<file path="src/rtl/melay_pattern_gen.sv">
// Serial stimulus source for a 1010 Mealy detector: shifts a captured pattern out MSB-first,
// with optional repeats separated by idle gaps, plus a golden Mealy model of the emitted line.
module melay_pattern_gen #(
    parameter int MAX_LEN = 16,
    parameter int GAP     = 2,
    parameter int OVERLAP = 1
) (
    input  logic                           clk,
    input  logic                           rst,
    input  logic                           start,
    input  logic [MAX_LEN-1:0]             pattern,
    input  logic [$clog2(MAX_LEN+1)-1:0]   len,
    input  logic [3:0]                     repeat_cnt,
    output logic                           bit_out,
    output logic                           bit_valid,
    output logic                           busy,
    output logic                           done,
    output logic                           expect_hit
);

    localparam int LW = $clog2(MAX_LEN + 1);
    localparam int IW = (MAX_LEN > 1) ? $clog2(MAX_LEN) : 1;
    localparam int GW = (GAP > 1) ? $clog2(GAP) : 1;

    localparam logic [1:0] ST_IDLE  = 2'd0;
    localparam logic [1:0] ST_SHIFT = 2'd1;
    localparam logic [1:0] ST_GAP   = 2'd2;
    localparam logic [1:0] ST_FIN   = 2'd3;

    localparam logic [1:0] M_S0 = 2'd0;
    localparam logic [1:0] M_S1 = 2'd1;
    localparam logic [1:0] M_S2 = 2'd2;
    localparam logic [1:0] M_S3 = 2'd3;

    logic [1:0]         r_state;
    logic [MAX_LEN-1:0] r_pat;
    logic [LW-1:0]      r_len;
    logic [IW-1:0]      r_idx;
    logic [3:0]         r_copies;
    logic [GW-1:0]      r_gap;
    logic               r_bit_out;
    logic               r_bit_valid;
    logic               r_busy;
    logic               r_done;
    logic [1:0]         r_model;

    logic [LW-1:0]      w_len_c;
    logic [IW-1:0]      w_load_idx;
    logic [IW-1:0]      w_reload_idx;

    assign w_len_c      = (len > LW'(MAX_LEN)) ? LW'(MAX_LEN) : len;
    assign w_load_idx   = IW'(w_len_c - LW'(1));
    assign w_reload_idx = IW'(r_len - LW'(1));

    // Outputs are registered one edge behind the state; FIN therefore spans two cycles
    // (first edge raises done, second edge clears it and returns to IDLE).
    always_ff @(posedge clk or negedge rst) begin
        if (!rst) begin
            r_state     <= ST_IDLE;
            r_pat       <= '0;
            r_len       <= '0;
            r_idx       <= '0;
            r_copies    <= '0;
            r_gap       <= '0;
            r_bit_out   <= 1'b0;
            r_bit_valid <= 1'b0;
            r_busy      <= 1'b0;
            r_done      <= 1'b0;
        end else begin
            case (r_state)
                ST_IDLE: begin
                    r_bit_out   <= 1'b0;
                    r_bit_valid <= 1'b0;
                    r_busy      <= 1'b0;
                    r_done      <= 1'b0;
                    if (start) begin
                        r_pat    <= pattern;
                        r_len    <= w_len_c;
                        r_copies <= repeat_cnt;
                        r_idx    <= w_load_idx;
                        r_state  <= (w_len_c == '0) ? ST_FIN : ST_SHIFT;
                    end
                end
                ST_SHIFT: begin
                    r_bit_out   <= r_pat[r_idx];
                    r_bit_valid <= 1'b1;
                    r_busy      <= 1'b1;
                    if (r_idx == '0) begin
                        if (r_copies != '0) begin
                            r_copies <= r_copies - 4'd1;
                            if (GAP == 0) begin
                                r_idx <= w_reload_idx;
                            end else begin
                                r_gap   <= GW'(GAP - 1);
                                r_state <= ST_GAP;
                            end
                        end else begin
                            r_state <= ST_FIN;
                        end
                    end else begin
                        r_idx <= r_idx - IW'(1);
                    end
                end
                ST_GAP: begin
                    r_bit_out   <= 1'b0;
                    r_bit_valid <= 1'b0;
                    r_busy      <= 1'b1;
                    if (r_gap == '0) begin
                        r_idx   <= w_reload_idx;
                        r_state <= ST_SHIFT;
                    end else begin
                        r_gap <= r_gap - GW'(1);
                    end
                end
                default: begin
                    r_bit_out   <= 1'b0;
                    r_bit_valid <= 1'b0;
                    if (r_done) begin
                        r_done  <= 1'b0;
                        r_busy  <= 1'b0;
                        r_state <= ST_IDLE;
                    end else begin
                        r_done <= 1'b1;
                        r_busy <= 1'b1;
                    end
                end
            endcase
        end
    end

    // Golden detector consumes the line every clock, so history spans idle time and commands.
    always_ff @(posedge clk or negedge rst) begin
        if (!rst) begin
            r_model <= M_S0;
        end else begin
            case (r_model)
                M_S0:    r_model <= r_bit_out ? M_S1 : M_S0;
                M_S1:    r_model <= r_bit_out ? M_S1 : M_S2;
                M_S2:    r_model <= r_bit_out ? M_S3 : M_S0;
                default: r_model <= r_bit_out ? M_S1 : ((OVERLAP != 0) ? M_S2 : M_S0);
            endcase
        end
    end

    assign expect_hit = (r_model == M_S3) && !r_bit_out;
    assign bit_out    = r_bit_out;
    assign bit_valid  = r_bit_valid;
    assign busy       = r_busy;
    assign done       = r_done;

endmodule

</file>
<file path="config.mk">
export PLATFORM = asap7
export DESIGN_NAME = melay_pattern_gen
export DESIGN_NICKNAME = d
export VERILOG_FILES = /design/src/rtl/melay_pattern_gen.sv
export SDC_FILE = /design/constraint.sdc
export NUM_CORES = 1
export LEC_CHECK = 0
export BUFFER_PORTS_ARGS = -buffer_cell BUFx2_ASAP7_75t_R
export CAP_MARGIN = 20
export CELL_PAD_IN_SITES_DETAIL_PLACEMENT = 0
export CELL_PAD_IN_SITES_GLOBAL_PLACEMENT = 2
export CORE_MARGIN = 2.5
export CORE_UTILIZATION = 41
export CORNER = TC
export DETAILED_ROUTE_END_ITERATION = 10
export PLACE_DENSITY = 0.84
export SETUP_SLACK_MARGIN = 50.0
export SKIP_CTS_REPAIR_TIMING = 1
export SKIP_LAST_GASP = 1
export SLEW_MARGIN = 20
export SYNTH_ARGS = -nofsm -noshare
export SYNTH_HDL_FRONTEND = slang
export SYNTH_SLANG_ARGS = --single-unit
</file>
<file path="constraint.sdc">
# times in ps, capacitances in fF
create_clock -name clk -period 510 [get_ports clk]
set_input_delay 76.5 -clock clk [delete_from_list [all_inputs] [get_ports clk]]
set_output_delay 76.5 -clock clk [all_outputs]
set_load 1 [all_outputs]
</file>
# Yosys cells after proc, flatten, opt, wreduce, memory -nomap -nowiden
# Cells that the tools add are included.
[classes]
reduce_logical = 17
order_cmp = 2
add_sub_neg = 5
muxes = 31
n_eq_ne = 9
[ops]
columns = ["operator", "n"]
rows = [
  ["$mux W4", 6],
  ["$sub A4 B1 Y4 const B", 4],
  ["$mux W2", 7],
  ["$pmux W4 S3", 1],
  ["$reduce_and A4 Y1", 3],
  ["$ne A2 B2 Y1 const B", 5],
  ["$mux W1", 9],
  ["$pmux W4 S2", 1],
  ["$reduce_bool A4 Y1", 2],
  ["$eq A2 B2 Y1 const B", 3],
  ["$pmux W1 S2", 3],
  ["$pmux W2 S3", 1],
  ["$gt A5 B5 Y1 const B", 1],
  ["$logic_not A5 Y1", 1],
  ["$lt A4 B5 Y1 const B", 1],
  ["$mux W5", 1],
  ["$bmux W1 S4", 1],
  ["$logic_not A2 Y1", 2],
  ["$logic_not A4 Y1", 1],
  ["$pmux W2 S2", 1],
  ["$reduce_bool A2 Y1", 2],
  ["$reduce_and A3 Y1", 1],
  ["$reduce_bool A3 Y1", 1],
  ["$eq A2 B1 Y1 const B", 1],
  ["other kinds (5)", 5],
]
[totals]
wordCells = 75
reg_bits = 37
output_inout_bits = 5
inputBits = 28

# Logic depth before layout (Yosys ltp)
# Gate-level depths: netlist of run 1.
[logic_depth]
word_depth = 6
depth_mapped = 8
depth_no_buf = 6

# Worst setup path after synthesis of run 1
# No wires, ideal clock.
[synth_path]
path_kind = "reg2reg"
from = "register r_idx[1]"
to = "register r_copies[0]"
path_buffers = 0
setup_slack_ps = 248.4
synth_period_minus_slack_ps = 261.6
stages_incl_launch_ff = 7
arrival_time_ps = 243.2
setup_ps = 18.5
cell_sequence = "DFFASRHQNx1 INVx1 OR4x1 OR3x1 NAND2x2 AND3x1 OR3x2"
[synth_between]
elab_chain_len = 3
[synth_rtl]
columns = ["element", "line", "text"]
rows = [
  ["from (decl)", "38", "logic [IW-1:0] r_idx;"],
  ["from (signal assigned)", "80", "r_idx <= w_load_idx;"],
  ["from (signal assigned)", "92", "r_idx <= w_reload_idx;"],
  ["from (signal assigned)", "101", "r_idx <= r_idx - IW'(1);"],
  ["$logic_not A4 Y1", "88", "if (r_idx == '0) begin"],
  ["$ne A2 B2 Y1 (no line)", "-", ""],
  ["$reduce_and A4 Y1 (no line)", "-", ""],
  ["to (signal assigned)", "79", "r_copies <= repeat_cnt;"],
  ["to (signal assigned)", "90", "r_copies <= r_copies - 4'd1;"],
  ["to (decl)", "39", "logic [3:0] r_copies;"],
]
# No other way between the ends.
# A chain may end at the register's enable or synchronous reset.

# Worst setup path after layout of run 1
[layout_path]
from = "register r_state[1]"
to = "register r_copies[0]"
[layout_between]
elab_chain_len = 3
elab_cells_between_ends = 8
[layout_rtl]
columns = ["element", "line", "text"]
rows = [
  ["from (decl)", "35", "logic [1:0] r_state;"],
  ["from (signal assigned)", "81", "r_state <= (w_len_c == '0) ? ST_FIN : ST_SHIFT;"],
  ["$eq A2 B1 Y1 / $logic_not A2 Y1 (equally long branches)", "70", "case (r_state)"],
  ["$ne A2 B2 Y1 (no line) / $reduce_bool A2 Y1 (equally long branches)", "-", ""],
  ["$reduce_and A4 Y1 (no line)", "-", ""],
]
# Parallel ways exist; a longest one is shown, timed or not.

==> results.md, run 1 <==
- Outcome: finished, final reports clean
- Global-route wire length before repair: 960 microns
- VDD IR max: 0.000900 V
- Avg Cell Area, Syn: 0.138 sq um
- Crit Path Category: flip-flop to flip-flop
- Post-DR vias/cell: 6.05
- CP max FO: 18
- Drt wl/cell: 1.73 microns
- RSZ-0062 raised after global routing: false
- Area Growth Syn to Fin: 16.8%
- CTS buffer count: 5
- H-tree Lvls: 2
- Pwr Density: 3150 nW/um^2
- Ys flop type: DFFASRHQNx1
- Hold Path Class: input pin to flip-flop
- Clock Sinks: 37
- Mapped cell area: 30.8 sq um
- Arr. time, crit path: 378 ps
- Worst Clk Skew: 5.29 ps
- Chip width: 13.7 microns
- Worst setup startpoint: r_state[1]$_DFFE_PN0P_
- Part of the Yosys area used for sequential elements: 45.6%
- Placer's final routability congestion estimate: 0.536
- Deepest clock path buffer count: 2
- Worst-Margin Slew: 171 ps
- Final Hold Fails: 0
- Slew Limit Headroom: 46.6%
- Peak Freq: 2930 MHz
- Yosys synthesis warning count: 1
- I/O Buffers: 32
- Synth async-reset ratio: 100%
- DPL Wire Length: 451 microns
- Required @ worst endpoint: 547 ps
- Startpoint class of the critical path: flip-flop
- Pleak: 30.2 nW
- Reg-to-reg endpoint: r_copies[0]$_DFFE_PN0P_
- CTS clk-pin slew, worst paths: 33 ps
- Fraction of layout cells with a size suffix above 1: 29.3%
- Gr usage total: 4.01%
- Die outline height: 13.7 microns
- Reg-to-reg startpoint: r_state[1]$_DFFE_PN0P_
- Antenna viol nets, final: 0
- Number of global-route vias before repair: 1952
- Clock latency on the worst-skew pair: 52 ps
- Flop-to-flop setup slack: 168 ps
- Final setup vio count: 0
- Initial Util: 42.8%
- # DRC: 0
- DR vias: 2111
- Final net count: 315
- 1st-pass router iterations: 2
- Worst setup EP type: flip-flop
- CTS tree: built
- R2R cell count: 5
- Final Cycle Share: 67.0%
- Antenna diode count: 0
- Number of cell rows: 31
- Cells after DPL: 342
- Largest net degree at the start of global routing: 38
- #FFs+latches synth: 37
- Worst Setup EP: r_copies[0]$_DFFE_PN0P_
- Gate Count Post-Synth: 223
- Setup TNS: 0 ps
- Tmin final: 342 ps
- Die area: 187 sq um
- Yosys cell types: 34
- CTS Root Cell: BUFx2
- Top Ports: 33
- Maxcap violations: 0
- Final WL: 605 microns
- Core Area: 71.9 sq um
- Final Non-Filler Cells: 349
- Final slew viol count: 0
- Global route overflow: 0
- Initial drt markers: 81
critical path: stages, from the launching register on:
cell and delay [ps]:
DFFASRHQNx1 126, INVx3 44, OR3x4 74, NAND2x2 33, AND3x1 28, OR3x2 17
through the flow:
step           hold WS [ps]  power (mW)  util, %  setup slack [ps]  area [sq um]
2_1_floorplan          54.7      0.0644        -               248          32.4
3_5_place_dp           56.8      0.0703     49.2               174          35.3
5_1_grt                34.8       0.117     50.0               154          35.9
4_1_cts                37.4       0.114     50.0               167          35.9
6_report               39.3       0.113     50.0               168          35.9
3_3_place_gp           56.7      0.0703     49.2               176          35.3
state kept, by name (all words and copies together), names as in the netlist:
signal	flops
bit_valid	1
r_state	2
bit_out	1
busy	1
r_copies	4
done	1
r_pat	16
r_model	2
r_len	4
r_idx	4
r_gap	1
routing by layer:
layer,routed length [microns],vias up,track usage (%)
M3,265,90,6.84
M1,-,841,-
M6,0,0,0
M5,27,0,1.30
M4,55,22,1.90
M2,256,1158,9.72
M7,0,-,0
cell usage in the layout, fill, tap and decap left out, types with 2 or more instances in the layout:
cell type and n:
AO21x1 36, DFFASRHQNx1 37, OR4x1 2, AND2x2 10
OR3x1 13, NOR2x1 12, OA22x2 2, AND3x1 15
BUFx2 38, NAND2x2 2, INVx2 2, NAND2x1 10
TIEHIx1 37, INVx1 25, AND4x1 3, OA211x2 10
OAI21x1 8, OA21x2 10
power by group:
group          switching (mW)  internal [mW]
Combinational         0.00582        0.00362
Sequential           0.000104         0.0587
Clock                  0.0265         0.0185
cell type report:
| cell class | instances | area (sq um) |
|---|---|---|
| Timing Repair Buffer | 33 | 2.42 |
| Fill cell | 448 | 35.9 |
| Tap cell | 62 | 1.81 |
| Tie cell | 37 | 1.62 |
| Multi-Input combinational cell | 144 | 14.1 |
| Inverter | 29 | 1.37 |
| Clock buffer | 7 | 0.612 |
| Sequential cell | 37 | 14.0 |
worst min-delay path by stage:
stage / start / depth (start not counted) / to / slack (ps)
final: pattern[1] / 2 / r_pat[1]$_DFFE_PN0P_ / 39
after global routing: pattern[10] / 2 / r_pat[10]$_DFFE_PN0P_ / 35
after CTS: pattern[10] / 2 / r_pat[10]$_DFFE_PN0P_ / 37
after detailed placement: r_len[3]$_DFFE_PN0P_ / 1 / r_len[3]$_DFFE_PN0P_ / 57
after global placement: r_len[3]$_DFFE_PN0P_ / 1 / r_len[3]$_DFFE_PN0P_ / 57
after floorplan: r_len[3]$_DFFE_PN0P_ / 1 / r_len[3]$_DFFE_PN0P_ / 55
cell usage after synthesis (2+ instances only):
cell type,instances,area share [%]
NAND2x1,10,2.8
BUFx6f,2,0.95
OR4x1,2,0.66
AND2x2,10,2.8
OA21x2,10,3.3
NAND2x2,2,0.95
DFFASRHQNx1,37,46
OR3x1,13,3.7
AO21x1,36,10
AND4x1,3,0.99
BUFx3,3,0.85
INVx2,2,0.38
AND3x1,15,4.3
BUFx2,6,1.4
OA211x2,10,3.8
INVx1,25,3.6
NOR2x1,12,3.4
OA22x2,2,0.95
OAI21x1,8,3.0
kinds of logic (layout without fill, tap and decap cells):
| kind of cell | after synthesis | count (layout) | synth area share [%] |
|---|---|---|---|
| AND/OR/NAND/NOR | 70 | 70 | 20.7 |
| XOR/XNOR | 3 | 3 | 1.61 |
| AO/OA/AOI/OAI | 71 | 71 | 23.4 |
| buffers and inverters | 41 | 69 | 8.53 |
| other | 1 | 37 | 0.142 |
| flip-flops | 37 | 37 | 45.6 |
Note: power is estimated with default switching activity, not from simulation.
==> run 2, diff against run 1 <==
CORE_UTILIZATION = 38   (was 41)
PLACE_DENSITY = 0.79   (was 0.84)
clock period = 325 ps   (was 510 ps; I/O delays follow)
==> results.md, run 2 (synthesized netlist as in run 1, its figures left out) <==
- Final Power: 0.178 mW (+57%)
- Clock Sinks: 37 (unchanged)
- Clock power share: 39.7% (about the same)
- DR vias: 2131 (+0.95%)
- Seq. cell area: 14.0 sq um (unchanged)
- Pleak: 32.1 nW (+6.3%)
- H-tree Lvls: 2 (unchanged)
- Initial Util: 40.0% (-2.8 points)
- Initial drt markers: 38 (-53%)
- Slew Limit Headroom: 48.6% (+2.0 points)
- Final setup vio count: 0 (unchanged)
- Final WL: 622 microns (+2.8%)
- VDD IR max: 0.00155 V (+72%)
- M4 usage: 1.81% (-0.085 points)
- Largest net degree at the start of global routing: 38 (unchanged)
- Crit Path Category: flip-flop to flip-flop
- Post-layout util: 47.7% (-2.3 points)
- Final Cycle Share: 81.9% (+15 points)
- Internal: 0.126 mW (+57%)
- Global-route wire length before repair: 986 microns (+2.7%)
- Tmin final: 266 ps (-75.6 ps)
- Area of the multi-input gates: 14.1 sq um (+0.10%)
- I/O Buffers: 32 (unchanged)
- Number of global-route vias before repair: 1973 (+1.1%)
- Startpoint class of the critical path: flip-flop
- Setup TNS: 0 ps (unchanged)
- Chip width: 14.0 microns (+2.5%)
- CTS Root Cell: BUFx2
- CTS clk-pin slew, worst paths: 32 ps (about the same)
- Required @ worst endpoint: 363 ps (-184 ps)
- Comb pwr share: 8.4% (about the same)
- Worst-Margin Slew: 164 ps (-6.49 ps)
- Worst setup EP type: flip-flop
- Peak Freq: 3760 MHz (+28%)
- Max reg flops: 16 (unchanged)
- Die area: 196 sq um (+5.0%)
- Maxcap violations: 0 (unchanged)
- M2 Usage GRT: 8.89% (-0.83 points)
- 1st-pass router iterations: 3 (+1)
- Area Growth Syn to Fin: 19.4%
- Antenna viol nets, final: 0 (unchanged)
- Slowest cell on the critical path: DFFASRHQNx1
- NetSw: 0.0513 mW (+58%)
- Deepest clock path buffer count: 2 (unchanged)
- Hold_ws: 11.3 ps (-28.0 ps)
- Top Ports: 33 (unchanged)
- Most flops, register: r_pat
- CP max FO: 15 (-3)
- Final slew viol count: 0 (unchanged)
- Post-DR vias/cell: 5.94 (-1.9%)
- CTS buffer count: 5 (unchanged)
- Clock latency on the worst-skew pair: 52 ps (about the same)
- CTS tree: built
- Gr usage total: 3.90% (-0.11 points)
- Hold Path Class: input pin to flip-flop
- Pwr Density: 4840 nW/um^2 (+54%)
- Outcome: finished, final reports clean
- Fillers: 475 (+6.0%)
- Antenna diode count: 0 (unchanged)
- Die outline height: 14.0 microns (+2.5%)
- Most frequent cells in the layout: DFFASRHQNx1 (37), TIEHIx1 (37), BUFx2 (37), AO21x1 (35), INVx1 (25)
- Worst Clk Skew: 4.71 ps (-0.572 ps)
- RSZ-0062 raised after global routing: true
- Fraction of layout cells with a size suffix above 1: 31.5% (+2.3 points)
- Final Hold Fails: 0 (unchanged)
- Global route overflow: 0 (unchanged)
- Drt wl/cell: 1.73 microns (about the same)
- Sw Ratio: 28.8% (+0.23 points)
- Core Area: 77.0 sq um (+7.1%)
- # DRC: 0 (unchanged)
- M3 Resource Use GR: 6.92% (+0.082 points)
- Placer's final routability congestion estimate: 0.524 (-2.2%)
- Crit-path cells: INVx3 > OR3x4 > NAND2x2 > AND3x1 > OR3x2
- Sequential Power Share: 51.9% (about the same)
- Final net count: 324 (+2.9%)
- DPL Wire Length: 462 microns (+2.5%)
- GR peak layer: M2
- Critical path's largest stage delay: 78 ps (-49 ps)
- Number of cell rows: 32 (+3.2%)
- Arr. time, crit path: 304 ps (-75 ps)
==> run 2: worst max-delay path: cells and delay by family, from the launching register on <==
kind	cells	cell delay (ps)
flip-flops	1	78
buffers and inverters	1	28
AND/OR/NAND/NOR	4	144
==> run 2: layout make-up <==
cell class | instances | share of cell area [%]
clock buffers | 6 | 1.55
inverters | 29 | 3.73
multi-input cells | 144 | 38.4
flip-flops and latches | 37 | 38.2
well taps | 64 | 5.08
tie cells | 37 | 4.40
repair buffers | 42 | 8.73
==> run 2: path summary, 6_finish.rpt <==
path	from	endpoint	slack, ps	cells past startpoint
max	r_state[1]$_DFFE_PN0P_	r_copies[0]$_DFFE_PN0P_	59	5
min	pattern[8]	r_pat[8]$_DFFE_PN0P_	11	2
max reg2reg	r_state[1]$_DFFE_PN0P_	r_copies[0]$_DFFE_PN0P_	59	5
min reg2reg	r_len[3]$_DFFE_PN0P_	r_len[3]$_DFFE_PN0P_	56	1
max in group asynchronous	rst	r_state[1]$_DFFE_PN0P_	268	1
min in group asynchronous	rst	r_pat[13]$_DFFE_PN0P_	23	1
==> run 2: power by group through the flow <==
stage / Sequential (mW) / Clock, mW / Combinational, mW
2_1_floorplan: 0.0955 / 0 / 0.00555
6_report: 0.0922 / 0.0705 / 0.0150
3_5_place_dp: 0.0955 / 0 / 0.0149
4_1_cts: 0.0922 / 0.0723 / 0.0149
3_3_place_gp: 0.0955 / 0 / 0.0150
5_1_grt: 0.0921 / 0.0761 / 0.0161
==> run 2: per-stage QoR <==
stage	cell area, sq um	worst slack [ps]	std cells
after detailed placement	36.0	53.5	351
after global placement	36.0	56.7	351
after global routing	36.8	49.8	359
after CTS	36.6	46.7	357
final	36.8	59.0	359
after floorplan	32.4	63.4	259
==> run 2: routing by layer <==
metal  wire length, microns  vias up  share of wire [%]
M4                       42       23                6.8
M7                        0        -                  0
M3                      273       71                 44
M5                       30        0                4.8
M1                        -      858                  -
M2                      276     1179                 44
M6                        0        0                  0
==> run 3, diff against run 2 <==
CORE_UTILIZATION = 35   (was 38)
PLACE_DENSITY = 0.76   (was 0.79)
clock period = 230 ps   (was 325 ps; I/O delays follow)
==> results.md, run 3 (synthesized netlist as in run 1, its figures left out) <==
- Reg-to-reg endpoint: r_idx[3]$_DFFE_PN0P_
- Post-route setup slack: -21.6 ps (-80.6 ps)
- Pre-CTS WS: -24.2 ps (-77.7 ps)
- I/O Buffers: 32 (unchanged)
- Peak Freq: 3970 MHz (+5.7%)
- Pleak: 47.2 nW (+47%)
- Startpoint class of the critical path: flip-flop
- Top Ports: 33 (unchanged)
- Slew Limit Headroom: 48.3% (-0.38 points)
- Initial Util: 37.2% (-2.8 points)
- Sw Ratio: 29.3% (+0.50 points)
- Final Cycle Share: 109% (+28 points)
- Die area: 207 sq um (+5.5%)
- Final Non-Filler Cells: 416 (+16%)
- Reg-to-reg startpoint: r_state[0]$_DFFE_PN0P_
- Final slew viol count: 0 (unchanged)
- Die outline height: 14.4 microns (+2.7%)
- Required @ worst endpoint: 268 ps (-95 ps)
- CTS tree: built
- Most flops, register: r_pat
- Initial drt markers: 47 (+24%)
- NetSw: 0.0825 mW (+61%)
- Final Hold Fails: 0 (unchanged)
- CTS clk-pin slew, worst paths: 37 ps (+5 ps)
- Arr. time, crit path: 289 ps (-14 ps)
- Critical path's largest stage delay: 75 ps (-3 ps)
- Internal: 0.199 mW (+57%)
- Worst-Margin Slew: 166 ps (+1.23 ps)
- # DRC: 0 (unchanged)
- Post-layout util: 52.6% (+4.8 points)
- RSZ-0062 raised after global routing: true
- Crit Path Category: flip-flop to flip-flop
- Deepest clock path buffer count: 2 (unchanged)
- Hold Path Class: input pin to async pin
- H-tree Lvls: 2 (unchanged)
- Comb pwr share: 9.1% (+0.7 points)
- DR vias: 2378 (+12%)
- VDD IR max: 0.00192 V (+24%)
- Slowest cell on the critical path: DFFASRHQNx1
- Core Area: 82.8 sq um (+7.5%)
- R2R cell count: 6 (+1)
- Final WL: 693 microns (+11%)
- CTS Root Cell: BUFx2
- CTS buffer count: 5 (unchanged)
- Worst setup EP type: flip-flop
- Global route overflow: 0 (unchanged)
- Antenna viol nets, final: 0 (unchanged)
- Final net count: 377 (+16%)
- Gr usage total: 3.75% (-0.15 points)
- Crit-path cells: BUFx3 > AO21x1 > OA22x2 > AOI211x1 > XNOR2x1 > AO21x2
- Largest net degree at the start of global routing: 38 (unchanged)
- Tmin final: 252 ps (-14.4 ps)
- Post-DR vias/cell: 5.72 (-3.7%)
- Clock latency on the worst-skew pair: 54 ps (+2 ps)
- Fraction of layout cells with a size suffix above 1: 45.4% (+14 points)
- Cells after DPL: 382 (+8.8%)
- Clock power share: 44.6% (+4.9 points)
- Most frequent cells in the layout: BUFx2 (42), BUFx3 (42), DFFASRHQNx1 (37), TIEHIx1 (37), AO21x1 (35)
- Max reg flops: 16 (unchanged)
- Worst Clk Skew: 4.66 ps (-0.0499 ps)
- Setup TNS: -233 ps (-233 ps)
- Final setup vio count: 26 (+26)
- Antenna diode count: 0 (unchanged)
- Sequential Power Share: 46.3% (-5.6 points)
- Drt wl/cell: 1.67 microns (-3.9%)
- Clock Sinks: 37 (unchanged)
- Maxcap violations: 0 (unchanged)
- M2 WL: 284 microns (+2.9%)
- Pwr Density: 6460 nW/um^2 (+34%)
- Placer's final routability congestion estimate: 0.524 (about the same)
- Number of cell rows: 33 (+3.1%)
- WL M4: 52 microns (+24%)
- Number of global-route vias before repair: 2102 (+6.5%)
- 1st-pass router iterations: 4 (+1)
- Global-route wire length before repair: 1.03 mm (+4.6%)
- Flop-to-flop setup slack: -22 ps (-81 ps)
- Outcome: complete, but fails checks
- Chip width: 14.4 microns (+2.7%)
- Violated checks: setup timing
- Area Growth Syn to Fin: 41.4%
- CP max FO: 6 (-9)
- DPL Wire Length: 500 microns (+8.1%)
- M3 Routed Length: 323 microns (+18%)
-- run 3: power groups by stage --
stage,Clock [mW],Sequential (mW),Combinational [mW]
after detailed placement,0,0.135,0.0223
after global placement,0,0.135,0.0223
after CTS,0.129,0.130,0.0223
after floorplan,0,0.135,0.00783
after global routing,0.134,0.130,0.0275
final,0.126,0.130,0.0255
-- run 3: worst max-delay path, delay by kind of cell (launching register included) --
kind / cells / cell delay (ps)
AO/OA/AOI/OAI: 4 / 100
XOR/XNOR: 1 / 28
buffers and inverters: 1 / 32
flip-flops: 1 / 75
-- run 3: cell type report --
type / instances / area (sq um)
clock buffer: 7 / 0.744
timing repair buffer: 95 / 8.75
sequential: 37 / 14.0
tap: 66 / 1.92
inverter: 29 / 1.44
multi-input combinational: 144 / 14.9
tie: 37 / 1.62
fill: 462 / 39.2
clock inverter: 1 / 0.102
-- run 3: routing by layer --
layer	global-route usage (%)	part of all wire, %	up-vias
M2	8.47	41	1303
M7	0	0	-
M1	-	-	966
M6	0	0	0
M5	1.34	4.6	0
M3	6.87	47	85
M4	1.69	7.5	24
-- run 3: worst max-delay path by stage --
stage | from | to | slack (ps) | depth (start not counted)
2_1_floorplan | r_idx[0]$_DFFE_PN0P_ | r_copies[0]$_DFFE_PN0P_ | -27 | 7
3_3_place_gp | r_state[1]$_DFFE_PN0P_ | r_idx[0]$_DFFE_PN0P_ | -21 | 7
3_5_place_dp | r_state[1]$_DFFE_PN0P_ | r_idx[0]$_DFFE_PN0P_ | -24 | 7
4_1_cts | r_state[1]$_DFFE_PN0P_ | r_idx[0]$_DFFE_PN0P_ | -30 | 7
5_1_grt | r_state[1]$_DFFE_PN0P_ | r_idx[2]$_DFFE_PN0P_ | -26 | 8
6_report | r_state[0]$_DFFE_PN0P_ | r_idx[3]$_DFFE_PN0P_ | -22 | 6
-- run 3: metrics by stage --
step                      area (sq um)  power, mW  hold slack, ps
after global placement            38.8      0.157            56.7
after floorplan                   32.9      0.143            13.3
after global routing              43.5      0.291            3.81
after CTS                         39.6      0.281           -9.84
after detailed placement          38.8      0.157            56.4
final                             43.5      0.281            4.44
